$ cat src/rtl/ps2_host_tx.sv
// Host-to-device PS/2 transmitter: inhibits the bus, issues a request-to-send,
// shifts one command byte plus odd parity out on device clock falls, then checks the ack.
module ps2_host_tx #(
   parameter int INHIBIT_CYCLES = 10000,
   parameter int TIMEOUT_CYCLES = 2000000,
   parameter int SYNC_STAGES    = 2
) (
   input  logic       clk,
   input  logic       reset,
   input  logic [7:0] tx_data,
   input  logic       tx_valid,
   output logic       tx_ready,
   output logic       tx_done,
   output logic       tx_error,
   output logic       busy,
   input  logic       ps2_clk_in,
   input  logic       ps2_data_in,
   output logic       ps2_clk_oe,
   output logic       ps2_data_oe
);

   localparam int INH_W = $clog2(INHIBIT_CYCLES + 1);
   localparam int TO_W  = $clog2(TIMEOUT_CYCLES + 1);

   typedef enum logic [2:0] {
      IDLE, INHIBIT, RELEASE, SEND, ACK, WAIT_IDLE, DONE, FAIL
   } state_t;

   state_t state, state_next;

   logic [SYNC_STAGES-1:0] clk_sync, data_sync;
   logic                   clk_s, data_s, clk_prev, fe;
   logic [INH_W-1:0]       inh_cnt;
   logic [TO_W-1:0]        to_cnt;
   logic [3:0]             idx;
   logic [8:0]             shift;
   logic                   data_bit;
   logic                   inh_last, timeout;

   // Idle bus level is high, so the synchronisers reset to 1 to avoid a false edge.
   always_ff @(posedge clk or posedge reset) begin
      if (reset) begin
         clk_sync  <= '1;
         data_sync <= '1;
         clk_prev  <= 1'b1;
      end else begin
         clk_sync  <= {clk_sync[SYNC_STAGES-2:0], ps2_clk_in};
         data_sync <= {data_sync[SYNC_STAGES-2:0], ps2_data_in};
         clk_prev  <= clk_s;
      end
   end

   assign clk_s    = clk_sync[SYNC_STAGES-1];
   assign data_s   = data_sync[SYNC_STAGES-1];
   assign fe       = clk_prev & ~clk_s;
   assign inh_last = (inh_cnt == INH_W'(INHIBIT_CYCLES - 1));
   assign timeout  = (to_cnt == TO_W'(TIMEOUT_CYCLES - 1));

   always_ff @(posedge clk or posedge reset) begin
      if (reset) state <= IDLE;
      else       state <= state_next;
   end

   always_comb begin
      state_next  = state;
      tx_ready    = 1'b0;
      busy        = 1'b1;
      tx_done     = 1'b0;
      tx_error    = 1'b0;
      ps2_clk_oe  = 1'b0;
      ps2_data_oe = 1'b0;
      case (state)
         IDLE: begin
            tx_ready = 1'b1;
            busy     = 1'b0;
            if (tx_valid) state_next = INHIBIT;
         end
         INHIBIT: begin
            ps2_clk_oe  = 1'b1;
            ps2_data_oe = inh_last;
            if (inh_last) state_next = RELEASE;
         end
         RELEASE: begin
            ps2_data_oe = 1'b1;
            state_next  = SEND;
         end
         SEND: begin
            ps2_data_oe = data_bit;
            if (timeout)                 state_next = FAIL;
            else if (fe && idx == 4'd9)  state_next = ACK;
         end
         ACK: begin
            if (timeout)  state_next = FAIL;
            else if (fe)  state_next = data_s ? FAIL : WAIT_IDLE;
         end
         WAIT_IDLE: begin
            if (timeout)              state_next = FAIL;
            else if (clk_s && data_s) state_next = DONE;
         end
         DONE: begin
            tx_done    = 1'b1;
            state_next = IDLE;
         end
         FAIL: begin
            tx_error   = 1'b1;
            state_next = IDLE;
         end
         default: state_next = IDLE;
      endcase
   end

   // Frame shifts out LSB first; the open-collector drive is the inverse of the bit.
   always_ff @(posedge clk or posedge reset) begin
      if (reset) begin
         inh_cnt  <= '0;
         to_cnt   <= '0;
         idx      <= '0;
         shift    <= '0;
         data_bit <= 1'b0;
      end else begin
         case (state)
            IDLE: begin
               data_bit <= 1'b0;
               if (tx_valid) begin
                  shift   <= {~^tx_data, tx_data};
                  inh_cnt <= '0;
               end
            end
            INHIBIT: inh_cnt <= inh_cnt + 1'b1;
            RELEASE: begin
               to_cnt   <= '0;
               idx      <= '0;
               data_bit <= 1'b1;
            end
            SEND, ACK, WAIT_IDLE: begin
               if (to_cnt != TO_W'(TIMEOUT_CYCLES)) to_cnt <= to_cnt + 1'b1;
               if (state == SEND && fe) begin
                  idx <= idx + 1'b1;
                  if (idx == 4'd9) begin
                     data_bit <= 1'b0;
                  end else begin
                     data_bit <= ~shift[0];
                     shift    <= shift >> 1;
                  end
               end
            end
            default: data_bit <= 1'b0;
         endcase
      end
   end

endmodule
$ cat config.mk
export PLATFORM = asap7
export DESIGN_NAME = ps2_host_tx
export DESIGN_NICKNAME = d
export VERILOG_FILES = /design/src/rtl/ps2_host_tx.sv
export SDC_FILE = /design/constraint.sdc
export NUM_CORES = 1
export LEC_CHECK = 0
export ABC_AREA = 1
export ABC_CLOCK_PERIOD_IN_PS = 480
export BUFFER_PORTS_ARGS = -buffer_cell BUFx2_ASAP7_75t_R
export CAP_MARGIN = 20
export CORE_MARGIN = 1
export CORE_UTILIZATION = 45
export CORNER = BC
export DETAILED_ROUTE_END_ITERATION = 6
export GPL_ROUTABILITY_DRIVEN = 0
export GPL_TIMING_DRIVEN = 0
export HOLD_SLACK_MARGIN = 8.0
export PLACE_DENSITY = 0.65
export SETUP_SLACK_MARGIN = 30.0
export SYNTH_ARGS = -nofsm -noshare
export SYNTH_HDL_FRONTEND = slang
export SYNTH_SLANG_ARGS = --single-unit
$ cat constraint.sdc
# times in ps, capacitances in fF
create_clock -name clk -period 480 [get_ports clk]
set_input_delay 96 -clock clk [delete_from_list [all_inputs] [get_ports clk]]
set_output_delay 96 -clock clk [all_outputs]
set_load 2 [all_outputs]
== Word-level counts from Yosys, hierarchy flattened ==
Index checks and enable logic that the tools add are counted.
Cells by class
  bitwise gates (word level): 4
  reduce and logical (&&, ||, !) cells: 16
  multiplexer cells: 29
  add/subtract/negate cells: 3
  eq/ne operators: 19
Operators with widths (number)
  $pmux 21 s2: 1
  $pmux 14 s2: 1
  $mux 9: 3
  $mux 3: 8
  $add 21x1->21 const B: 1
  $eq 21x21->1 const B: 1
  $mux 21: 1
  $ne 21x21->1 const B: 1
  $pmux 3 s7: 1
  $pmux 9 s2: 1
  $add 14x1->14 const B: 1
  $eq 14x14->1 const B: 1
  $mux 14: 1
  $eq 3x3->1 const B: 4
  $ne 2x2->1 const B: 5
  $ne 3x3->1 const B: 3
  $pmux 4 s2: 1
  $reduce_and 2->1: 4
  $reduce_xnor 8->1: 1
  $mux 1: 7
  $eq 3x2->1 const B: 2
  $pmux 1 s3: 2
  $reduce_bool 2->1: 3
  $reduce_and 5->1: 1
  12 further kinds: 16
Word-level totals
  word-level logic and storage cells: 80
  register bits after elaboration: 57
  output and inout bits: 6
  input bits: 13

== Depth between registers and ports, before layout ==
Gate-level depths: netlist of the first run.
  word-level depth: 6
  depth in mapped cells: 11
  depth with buffers taken out: 9

== Least setup slack after synthesis of the first run ==
Ideal clock, no wire load.
  kind: flip-flop to output port
  start: reg state[1]
  end: out ps2_clk_oe
  data required time: 384.0 ps
  setup slack: 250.1 ps
  buffers on the path: 0
  stages on the path, launching flop included: 5
  arrival: 133.9 ps
  cell sequence: DFFASRHQNx1 -> INVx3 -> NOR2x1 -> NAND2x2 -> INVx2
Between the ends
  cells in the longest elaborated chain, start to end: 2
RTL lines
  start: declaration: line 29  | state_t state, state_next;
  start signal: assignment: line 61  | else state <= state_next;
  $eq 3x1->1: line 72  | case (state)
  $mux 1: line 72
  end: declaration: line 18  | output logic ps2_clk_oe,
Every way passes these cells.

== Worst setup path after layout of the first run ==
Ends and elaborated chain as after synthesis.

==> out/qor.txt, run 1 <==
post-CTS setup buffers - 0
Pins Over Slew Limit - 0
Yosys warnings - 1
Placed Cells - 633
Psw - 0.4459 mW
number of fill cells - 709
Leakage - 34.11 nW
Clock Pin Slew Worst Setup and Hold Paths - 15 ps
Port Buf Inserts - 18
CP Depth - 5
chip height - 13.65 µm
Post-Layout Cell Count - 649
DRT Wirelength - 997 µm
Post-CTS Hold Buffers - 0
synthesized cell area - 61.09 µm²
WP data required - 384 ps
CP Cell Sequence - INVx3 > NOR2x1 > NAND2x2 > INVx2 > BUFx2
Starting Density - 0.4640
max_cap viols - 0
worst r2r path cells - 9
Util after Layout - 0.5284
residual DRC count - 0
initial DRC count - 37
worst min-delay path category - reg -> reg
CTS Buf Count - 9
Slew headroom - 0.7417
# setup viols final - 0
top cell type's share of synthesized area - 0.3537
Reg-to-Reg End - shift[1]
Fmax - 3202 MHz
HPWL Detailed - 779.3 µm
DR WL/cell - 1.536 µm
most frequent cells in the layout - NOR2x1, NAND2x1, INVx1
number of iterations in the first detailed-routing pass - 4
setup TNS - 0 ps
Worst Tran Pin Value - 82.65 ps
final hold vios - 0
crit path max fanout - 7
period utilization - 0.6507
largest cells by area after synthesis - DFFASRHQNx1, NOR2x1, NAND2x1
GRT Total Usage - 0.07302
row cnt - 42
Post-Layout Inst Area - 69.56 µm²
Unique masters post-synth - 31
Crit Path Class - reg -> out
width of the die - 13.65 µm
highest-delay cell along the critical path - DFFASRHQNx1
Multi-input gate area - 34.34 µm²
crit path from - state[1]
Worst Setup EP - ps2_clk_oe
reg-to-reg slack, setup - 238 ps
vias in the first global route - 3749
CTS sink cnt - 57
Nets - 573
RSZ-0062 raised after global routing - no
first-pass GRT wire length - 1708 µm
# IOs - 19
CTS root buf - BUFx4
Sequential Power Share - 0.244
CP Capture Type - output pin
Via Count - 3944
post-cts resize count - 0
synthesized flop and latch total - 57
share of cells above drive strength 1 - 0.2212
Reg2Reg Launch Point - state[1]
clock share of power - 0.177
most common cell after layout, fill and taps aside - NOR2x1
CTS tree - built
WHS - 31.29 ps
Power Density - 13000 nW/µm²
cell family with most CP delay - flip-flops
Gate power share - 0.579
largest net degree at the start of global routing - 41
cell area after placement - 67.64 µm²
Worst VDD drop - 0.003645 V
post-synthesis sequential area ratio - 0.3537
post-route ant nets - 0
register area - 21.61 µm²
clk_skew - 2.838 ps
crit path launch type - register
ant diodes - 0
Place WS - 219.7 ps
P_int - 0.4582 mW
Post-Synthesis Cells - 474
WP buf/inv - 3
Max H-tree Level - 3
grt total ovfl - 0
status - finished, final reports clean
CORE AREA - 131.7 µm²
Die ar. - 186.4 µm²
max incr delay on CP - 64 ps
Layout area overhead - 13.87%
PnR worst setup slack - 167.7 ps
vias per cell - 6.077
total power - 0.9041 mW
Synth Area per Inst - 0.1289 µm²
worst skew pair latency - 46 ps
worst-case clock buffer depth - 2
Synth area leader - DFFASRHQNx1
Tmin final - 312.3 ps
WP data arrival - 216 ps
Sw Share - 0.4932
==> kinds of logic (layout without fill, tap and decap cells) <==
group | count (synthesis) | count (layout) | synth area share
DFF | 57 | 57 | 0.3537
other | 1 | 57 | 0.0007160
buffers and inverters | 91 | 126 | 0.08353
and+or+nand+nor | 195 | 195 | 0.3050
xor gates and xnor gates | 20 | 20 | 0.05251
AOI/OAI and AO/OA | 110 | 110 | 0.2045
==> layout make-up <==
cell class                      count  area share
Multi-Input combinational cell    325      0.4936
Buffer                             21     0.02620
Timing Repair Buffer               19     0.02348
Inverter                           70     0.04737
Clock buffer                       13     0.02410
Clock inverter                      3    0.003563
Sequential cell                    57      0.3106
Tie cell                           57     0.03584
Tap cell                           84     0.03521
==> cells in the mapped netlist (all sizes together) <==
cell,instances
AND2,18
AND3,8
AND4,2
AO21,25
AO32,1
AOI21,14
AOI211,1
BUF,21
DFFASRHQN,57
INV,70
NAND2,69
NAND3,8
NOR2,83
NOR3,6
OA21,11
OA31,1
OAI21,44
OAI22,13
OR2,1
TIEHI,1
XNOR2,5
XOR2,15
==> power by group through the flow <==
| stage | Sequential [mW] | Clock [mW] | Combinational (mW) |
|---|---|---|---|
| 2_1_floorplan | 0.222 | 0 | 0.467 |
| 3_3_place_gp | 0.224 | 0 | 0.520 |
| 3_5_place_dp | 0.224 | 0 | 0.525 |
| 4_1_cts | 0.221 | 0.164 | 0.526 |
| 5_1_grt | 0.223 | 0.169 | 0.551 |
| 6_report | 0.221 | 0.160 | 0.523 |
==> flip-flops by register name, indices dropped and copies added, names as in the netlist <==
signal and flops:
clk_prev 1, clk_sync 2, data_bit 1, data_sync 2
idx 4, inh_cnt 14, shift 9, state 3
to_cnt 21
==> worst min path at each step <==
stage | startpoint | endpoint | slack [ps] | depth (start not counted)
5_1_grt | clk_sync[0] | clk_sync[1] | 32 | 1
6_report | clk_sync[0] | clk_sync[1] | 31 | 1
3_5_place_dp | clk_sync[0] | clk_sync[1] | 31 | 1
2_1_floorplan | clk_sync[0] | clk_sync[1] | 31 | 1
3_3_place_gp | clk_sync[0] | clk_sync[1] | 31 | 1
4_1_cts | clk_sync[0] | clk_sync[1] | 31 | 1
==> routing by layer <==
| metal | wire length (µm) | GRT usage | part of all wire | vias up |
|---|---|---|---|---|
| M1 | - | - | - | 1601 |
| M2 | 420 | 0.1690 | 0.42 | 2179 |
| M3 | 480 | 0.1406 | 0.48 | 142 |
| M5 | 28 | 0.02902 | 0.028 | 0 |
| M4 | 67 | 0.01990 | 0.067 | 22 |
| M6 | 0 | 0 | 0 | 0 |
| M7 | 0 | 0 | 0 | - |
Note: power is estimated with default switching activity, not from simulation.
==> inputs of run 2 (changes only) <==
--- a/config.mk
+++ b/config.mk
@@ -6,7 +6,7 @@
 export NUM_CORES = 1
 export LEC_CHECK = 0
 export ABC_AREA = 1
-export ABC_CLOCK_PERIOD_IN_PS = 480
+export ABC_CLOCK_PERIOD_IN_PS = 275
 export BUFFER_PORTS_ARGS = -buffer_cell BUFx2_ASAP7_75t_R
 export CAP_MARGIN = 20
 export CORE_MARGIN = 1
@@ -16,7 +16,7 @@
 export GPL_ROUTABILITY_DRIVEN = 0
 export GPL_TIMING_DRIVEN = 0
 export HOLD_SLACK_MARGIN = 8.0
-export PLACE_DENSITY = 0.65
+export PLACE_DENSITY = 0.68
 export SETUP_SLACK_MARGIN = 30.0
 export SYNTH_ARGS = -nofsm -noshare
 export SYNTH_HDL_FRONTEND = slang
==> constraint.sdc (replaced) <==
# times in ps, capacitances in fF
create_clock -name clk -period 275 [get_ports clk]
set_input_delay 55 -clock clk [delete_from_list [all_inputs] [get_ports clk]]
set_output_delay 55 -clock clk [all_outputs]
set_load 2 [all_outputs]
==> out/qor.txt, run 2 (same netlist as run 1, synthesis figures left out) <==
status - finished, final reports clean
WP buf/inv - 2 (-1)
most frequent cells in the layout - NOR2x1, NAND2x1, INVx1
worst-case clock buffer depth - 2 (unchanged)
ant diodes - 0 (unchanged)
Worst Tran Pin Value - 108.6 ps (+25.92 ps)
M4 WL - 56 µm (-16%)
reg-to-reg slack, setup - 47 ps (-190 ps)
initial DRC count - 59 (+59%)
register area - 21.61 µm² (unchanged)
crit path max fanout - 3 (-4)
share of cells above drive strength 1 - 0.2298 (+0.008586)
Reg-to-Reg End - to_cnt[10]
Die ar. - 186.4 µm² (unchanged)
Power Density - 23010 nW/µm² (+77%)
number of fill cells - 708 (-0.14%)
Sequential Power Share - 0.235 (-0.009)
vias per cell - 6.032 (-0.74%)
# setup viols final - 0 (unchanged)
P_int - 0.8144 mW (+78%)
final hold vios - 0 (unchanged)
Multi-input gate area - 34.39 µm² (+0.17%)
max incr delay on CP - 53 ps (-12 ps)
CP Capture Type - output pin
Tmin final - 242.2 ps
worst min-delay path category - in -> reg
Largest register FFs - 21 (unchanged)
Fmax - 4129 MHz
highest-delay cell along the critical path - DFFASRHQNx1
Slew headroom - 0.6607 (-0.08099)
# IOs - 19 (unchanged)
chip height - 13.65 µm (unchanged)
Leakage - 34.56 nW (+1.3%)
Worst VDD drop - 0.006918 V (+90%)
width of the die - 13.65 µm (unchanged)
clock share of power - 0.182 (+0.005)
Gate power share - 0.582 (+0.003)
clk_skew - 3.211 ps (+0.3734 ps)
RSZ-0062 raised after global routing - yes
Largest regs - to_cnt x21, inh_cnt x14, shift x9
Nets - 578 (+0.87%)
post-route ant nets - 0 (unchanged)
Worst Hold Launch - ps2_data_in
setup TNS - 0 ps (unchanged)
Clock Pin Slew Worst Setup and Hold Paths - 17 ps (about the same)
worst r2r path cells - 11 (+2)
PnR worst setup slack - 32.81 ps (-134.9 ps)
first-pass GRT wire length - 1744 µm (+2.1%)
grt total ovfl - 0 (unchanged)
period utilization - 0.8807
CTS root buf - BUFx4
WP data arrival - 187 ps (-29 ps)
Port Buf Inserts - 18 (unchanged)
DR WL/cell - 1.586 µm (+3.2%)
Max H-tree Level - 3 (unchanged)
DRT Wirelength - 1037 µm (+4.0%)
crit path launch type - register
number of iterations in the first detailed-routing pass - 3 (-1)
HPWL Detailed - 801.8 µm (+2.9%)
Top Metal Used - M5
largest register by flop count - to_cnt
CTS sink cnt - 57 (unchanged)
Psw - 0.7980 mW (+79%)
M2 WL - 437 µm (+4.0%)
CTS Buf Count - 9 (unchanged)
CORE AREA - 131.7 µm² (unchanged)
CTS tree - built
Layout area overhead - 14.73%
Pins Over Slew Limit - 0 (unchanged)
largest net degree at the start of global routing - 31 (-24%)
cell family with most CP delay - flip-flops
Reg2Reg Launch Point - state[2]
vias in the first global route - 3797 (+1.3%)
Sw Share - 0.4949 (+0.001718)
most common cell after layout, fill and taps aside - NOR2x1
max_cap viols - 0 (unchanged)
CP Cell Sequence - INVx1 > NOR2x1 > NAND2x1 > NOR2x1 > NAND2x1 > OAI21x1 > BUFx2
worst skew pair latency - 47 ps (about the same)
Crit Path Class - reg -> out
hold worst-path end - data_sync[0]
Starting Density - 0.4640 (unchanged)
M3 wire len - 520 µm (+8.3%)
residual DRC count - 0 (unchanged)
row cnt - 42 (unchanged)
Hold Crit Depth - 2 (+1)
Place WS - 37.60 ps (-182.1 ps)
WP data required - 220 ps (-164 ps)
GRT Total Usage - 0.07475 (+0.001730)
Via Count - 3945 (+0.025%)
run 2: changes by cell type in the layout (fill, tap and decap cells not counted):
cell,before,now
NOR2x2,5,6
BUFx3,2,5
NOR2x1,78,77
BUFx8,3,0
INVx4,3,4
BUFx2,33,35
INVx5,1,2
BUFx12,1,3
INVx3,4,3
run 2: power groups by stage:
stage | combinational (mW) | sequential (mW) | clock [mW]
2_1_floorplan | 0.815 | 0.387 | 0
3_3_place_gp | 0.910 | 0.392 | 0
3_5_place_dp | 0.920 | 0.393 | 0
4_1_cts | 0.936 | 0.381 | 0.298
5_1_grt | 0.985 | 0.383 | 0.309
6_report | 0.939 | 0.379 | 0.294
run 2: final cells by class:
class / count / area share
Timing Repair Buffer: 24 / 0.02912
Tie cell: 57 / 0.03557
Multi-Input combinational cell: 325 / 0.4907
Sequential cell: 57 / 0.3083
Clock buffer: 12 / 0.02309
Inverter: 70 / 0.04701
Buffer: 21 / 0.02600
Tap cell: 84 / 0.03495
Clock inverter: 4 / 0.005201
run 2: through the flow:
stage | total power, mW | cells | instance area, µm² | utilization | hold slack, ps
final | 1.612 | 654 | 70.09 | 0.5323 | 17.26
after global routing | 1.677 | 654 | 70.09 | 0.5323 | 13.58
after CTS | 1.615 | 653 | 69.94 | 0.5312 | 15.89
after detailed placement | 1.313 | 633 | 67.64 | 0.5137 | 31.26
after global placement | 1.301 | 632 | 67.30 | 0.5112 | 31.14
after floorplan | 1.201 | 530 | 63.54 | - | 30.83
run 2: timing repair:
action,4_1_cts,5_1_grt
cloned,0,0
hold endpoints to repair,2,0
endpoints found under the setup margin,2,2
pin swaps,1,0
hold buffers,2,0
gates resized for setup,0,1
setup buffers,2,1
run 2: routing by layer:
layer | GRT usage | vias to the layer above
M3 | 0.1460 | 117
M5 | 0.02697 | 0
M4 | 0.01902 | 18
M7 | 0 | -
M6 | 0 | 0
M2 | 0.1741 | 2199
M1 | - | 1611
run 2: how the worst max path moves through the flow:
stage / startpoint / to / slack, ps / cells past startpoint
4_1_cts: inh_cnt[0] / ps2_data_oe / 30 / 6
3_5_place_dp: state[1] / shift[1] / 38 / 9
5_1_grt: inh_cnt[12] / ps2_data_oe / 24 / 7
3_3_place_gp: reset / clk_prev / 10 / 2
6_report: inh_cnt[12] / ps2_data_oe / 33 / 7
2_1_floorplan: state[1] / shift[0] / 55 / 9
==> inputs of run 3 (changes only) <==
--- a/config.mk
+++ b/config.mk
@@ -6,7 +6,7 @@
 export NUM_CORES = 1
 export LEC_CHECK = 0
 export ABC_AREA = 1
-export ABC_CLOCK_PERIOD_IN_PS = 275
+export ABC_CLOCK_PERIOD_IN_PS = 235
 export BUFFER_PORTS_ARGS = -buffer_cell BUFx2_ASAP7_75t_R
 export CAP_MARGIN = 20
 export CORE_MARGIN = 1
@@ -16,7 +16,7 @@
 export GPL_ROUTABILITY_DRIVEN = 0
 export GPL_TIMING_DRIVEN = 0
 export HOLD_SLACK_MARGIN = 8.0
-export PLACE_DENSITY = 0.68
+export PLACE_DENSITY = 0.65
 export SETUP_SLACK_MARGIN = 30.0
 export SYNTH_ARGS = -nofsm -noshare
 export SYNTH_HDL_FRONTEND = slang
==> constraint.sdc (replaced) <==
# times in ps, capacitances in fF
create_clock -name clk -period 235 [get_ports clk]
set_input_delay 47 -clock clk [delete_from_list [all_inputs] [get_ports clk]]
set_output_delay 47 -clock clk [all_outputs]
set_load 2 [all_outputs]
==> out/qor.txt, run 3 (same netlist as run 1, synthesis figures left out) <==
largest register by flop count - to_cnt
crit path launch type - register
number of fill cells - 708 (unchanged)
# IOs - 19 (unchanged)
# setup viols final - 0 (unchanged)
Starting Density - 0.4640 (unchanged)
share of cells above drive strength 1 - 0.3269 (+0.09710)
M2 WL - 458 µm (+4.8%)
crit path max fanout - 5 (+2)
worst min-delay path category - in -> async
CORE AREA - 131.7 µm² (unchanged)
max_cap viols - 0 (unchanged)
Port Buf Inserts - 18 (unchanged)
Largest regs - to_cnt x21, inh_cnt x14, shift x9
vias in the first global route - 4039 (+6.4%)
cell area after placement - 67.81 µm² (+0.26%)
period utilization - 0.9210
clock share of power - 0.146 (-0.036)
M4 WL - 61 µm (+8.9%)
Fmax - 4620 MHz
DR WL/cell - 1.555 µm (-1.9%)
row cnt - 42 (unchanged)
Crit Path Class - reg -> out
number of iterations in the first detailed-routing pass - 3 (unchanged)
width of the die - 13.65 µm (unchanged)
setup TNS - 0 ps (unchanged)
Nets - 633 (+9.5%)
Max H-tree Level - 3 (unchanged)
vias per cell - 5.999 (-0.56%)
DRT Wirelength - 1101 µm (+6.2%)
ant diodes - 0 (unchanged)
most common cell after layout, fill and taps aside - NOR2x1
first-pass GRT wire length - 1826 µm (+4.7%)
Die ar. - 186.4 µm² (unchanged)
chip height - 13.65 µm (unchanged)
initial DRC count - 99 (+68%)
Worst Tran Pin Value - 69.15 ps (-39.42 ps)
CTS sink cnt - 57 (unchanged)
Leakage - 42.62 nW (+23%)
P_int - 1.154 mW (+42%)
Layout area overhead - 25.30%
RSZ-0062 raised after global routing - yes
worst skew pair latency - 46 ps (-2 ps)
Largest register FFs - 21 (unchanged)
worst-case clock buffer depth - 2 (unchanged)
WP data required - 188 ps (-32 ps)
CP Capture Type - output pin
HPWL Detailed - 783 µm (-2.3%)
Sequential Power Share - 0.205 (-0.030)
CTS Buf Count - 9 (unchanged)
Sw Share - 0.4638 (-0.03116)
Via Count - 4247 (+7.7%)
Psw - 0.9985 mW (+25%)
Slew headroom - 0.7839 (+0.1232)
Pins Over Slew Limit - 0 (unchanged)
post-route ant nets - 0 (unchanged)
residual DRC count - 0 (unchanged)
M3 wire len - 558 µm (+7.3%)
final hold vios - 0 (unchanged)
largest net degree at the start of global routing - 40 (+29%)
Tmin final - 216.4 ps
CTS tree - built
grt total ovfl - 0 (unchanged)
Worst VDD drop - 0.01124 V (+63%)
WP data arrival - 169 ps (-18 ps)
Post-Layout Inst Area - 76.55 µm² (+9.2%)
clk_skew - 2.766 ps (-0.4446 ps)
Gate power share - 0.650 (+0.068)
most frequent cells in the layout - NOR2x1, INVx1, DFFASRHQNx1, TIEHIx1, BUFx3
GRT Total Usage - 0.07787 (+0.003125)
status - finished, final reports clean
Power Density - 28130 nW/µm² (+22%)
Clock Pin Slew Worst Setup and Hold Paths - 15 ps (-2 ps)
CTS root buf - BUFx4
-- run 3: changes by cell type in the layout (fill, tap and decap cells not counted), sizes merged --
cell	previous run	this run
BUF	57	114
INV	74	71
-- run 3: stage by stage --
| stage | worst slack, ps | std cells | hold WS (ps) | util | total power, mW |
|---|---|---|---|---|---|
| floorplan | 21.07 | 530 | 30.83 | - | 1.424 |
| global placement | -21.82 | 632 | 31.39 | 0.5125 | 1.539 |
| detailed placement | 1.097 | 633 | 31.57 | 0.5151 | 1.550 |
| CTS | 14.79 | 685 | 9.091 | 0.5589 | 2.056 |
| global route | 9.949 | 708 | 11.33 | 0.5814 | 2.240 |
| finish | 18.56 | 708 | 13.77 | 0.5814 | 2.153 |
-- run 3: worst paths after layout --
path	start	to	slack (ps)	cells after the start
max reg2reg	state[1]	to_cnt[18]	25	11
min reg2reg	data_sync[0]	data_sync[1]	32	1
min in group clk	ps2_data_in	data_sync[0]	23	3
min	reset	shift[3]	14	2
max in group asynchronous	reset	clk_prev	158	3
max	state[1]	ps2_data_oe	19	5
-- run 3: cell type report --
class / count / area [µm²] / area share
inverter: 70 / 3.339 / 0.04362
tap: 84 / 2.449 / 0.03200
sequential: 57 / 21.61 / 0.2823
clock buffer: 14 / 1.706 / 0.02229
tie: 57 / 2.493 / 0.03257
buffer: 21 / 2.172 / 0.02838
timing repair buffer: 79 / 7.348 / 0.09600
multi-input combinational: 325 / 35.34 / 0.4617
clock inverter: 1 / 0.08748 / 0.001143
-- run 3: power groups by stage --
stage	registers (mW)	logic [mW]	clock network [mW]
2_1_floorplan	0.453	0.971	0
3_3_place_gp	0.459	1.08	0
3_5_place_dp	0.459	1.09	0
4_1_cts	0.443	1.29	0.320
5_1_grt	0.446	1.46	0.332
6_report	0.440	1.40	0.314
-- run 3: routing by layer --
| layer | vias up | global-route usage | share of wire |
|---|---|---|---|
| M6 | 0 | 0 | 0 |
| M4 | 21 | 0.01837 | 0.055 |
| M3 | 126 | 0.1604 | 0.51 |
| M1 | 1720 | - | - |
| M5 | 0 | 0.02605 | 0.020 |
| M2 | 2380 | 0.1746 | 0.42 |
| M7 | - | 0 | 0 |
-- run 3: critical path, cell delays in order (launching register included) --
cell and delay [ps]:
DFFASRHQNx1 51, INVx3 15, NAND2x2 14, AO21x1 21
OAI21x1 7, BUFx3 15
-- run 3: timing repair --
action	in CTS	in global routing
resized for setup	18	24
endpoints found under the hold margin	2	2
gates cloned	1	0
hold buffers	2	2
endpoints found under the setup margin	41	46
pin swaps	12	31
setup buffers	34	21
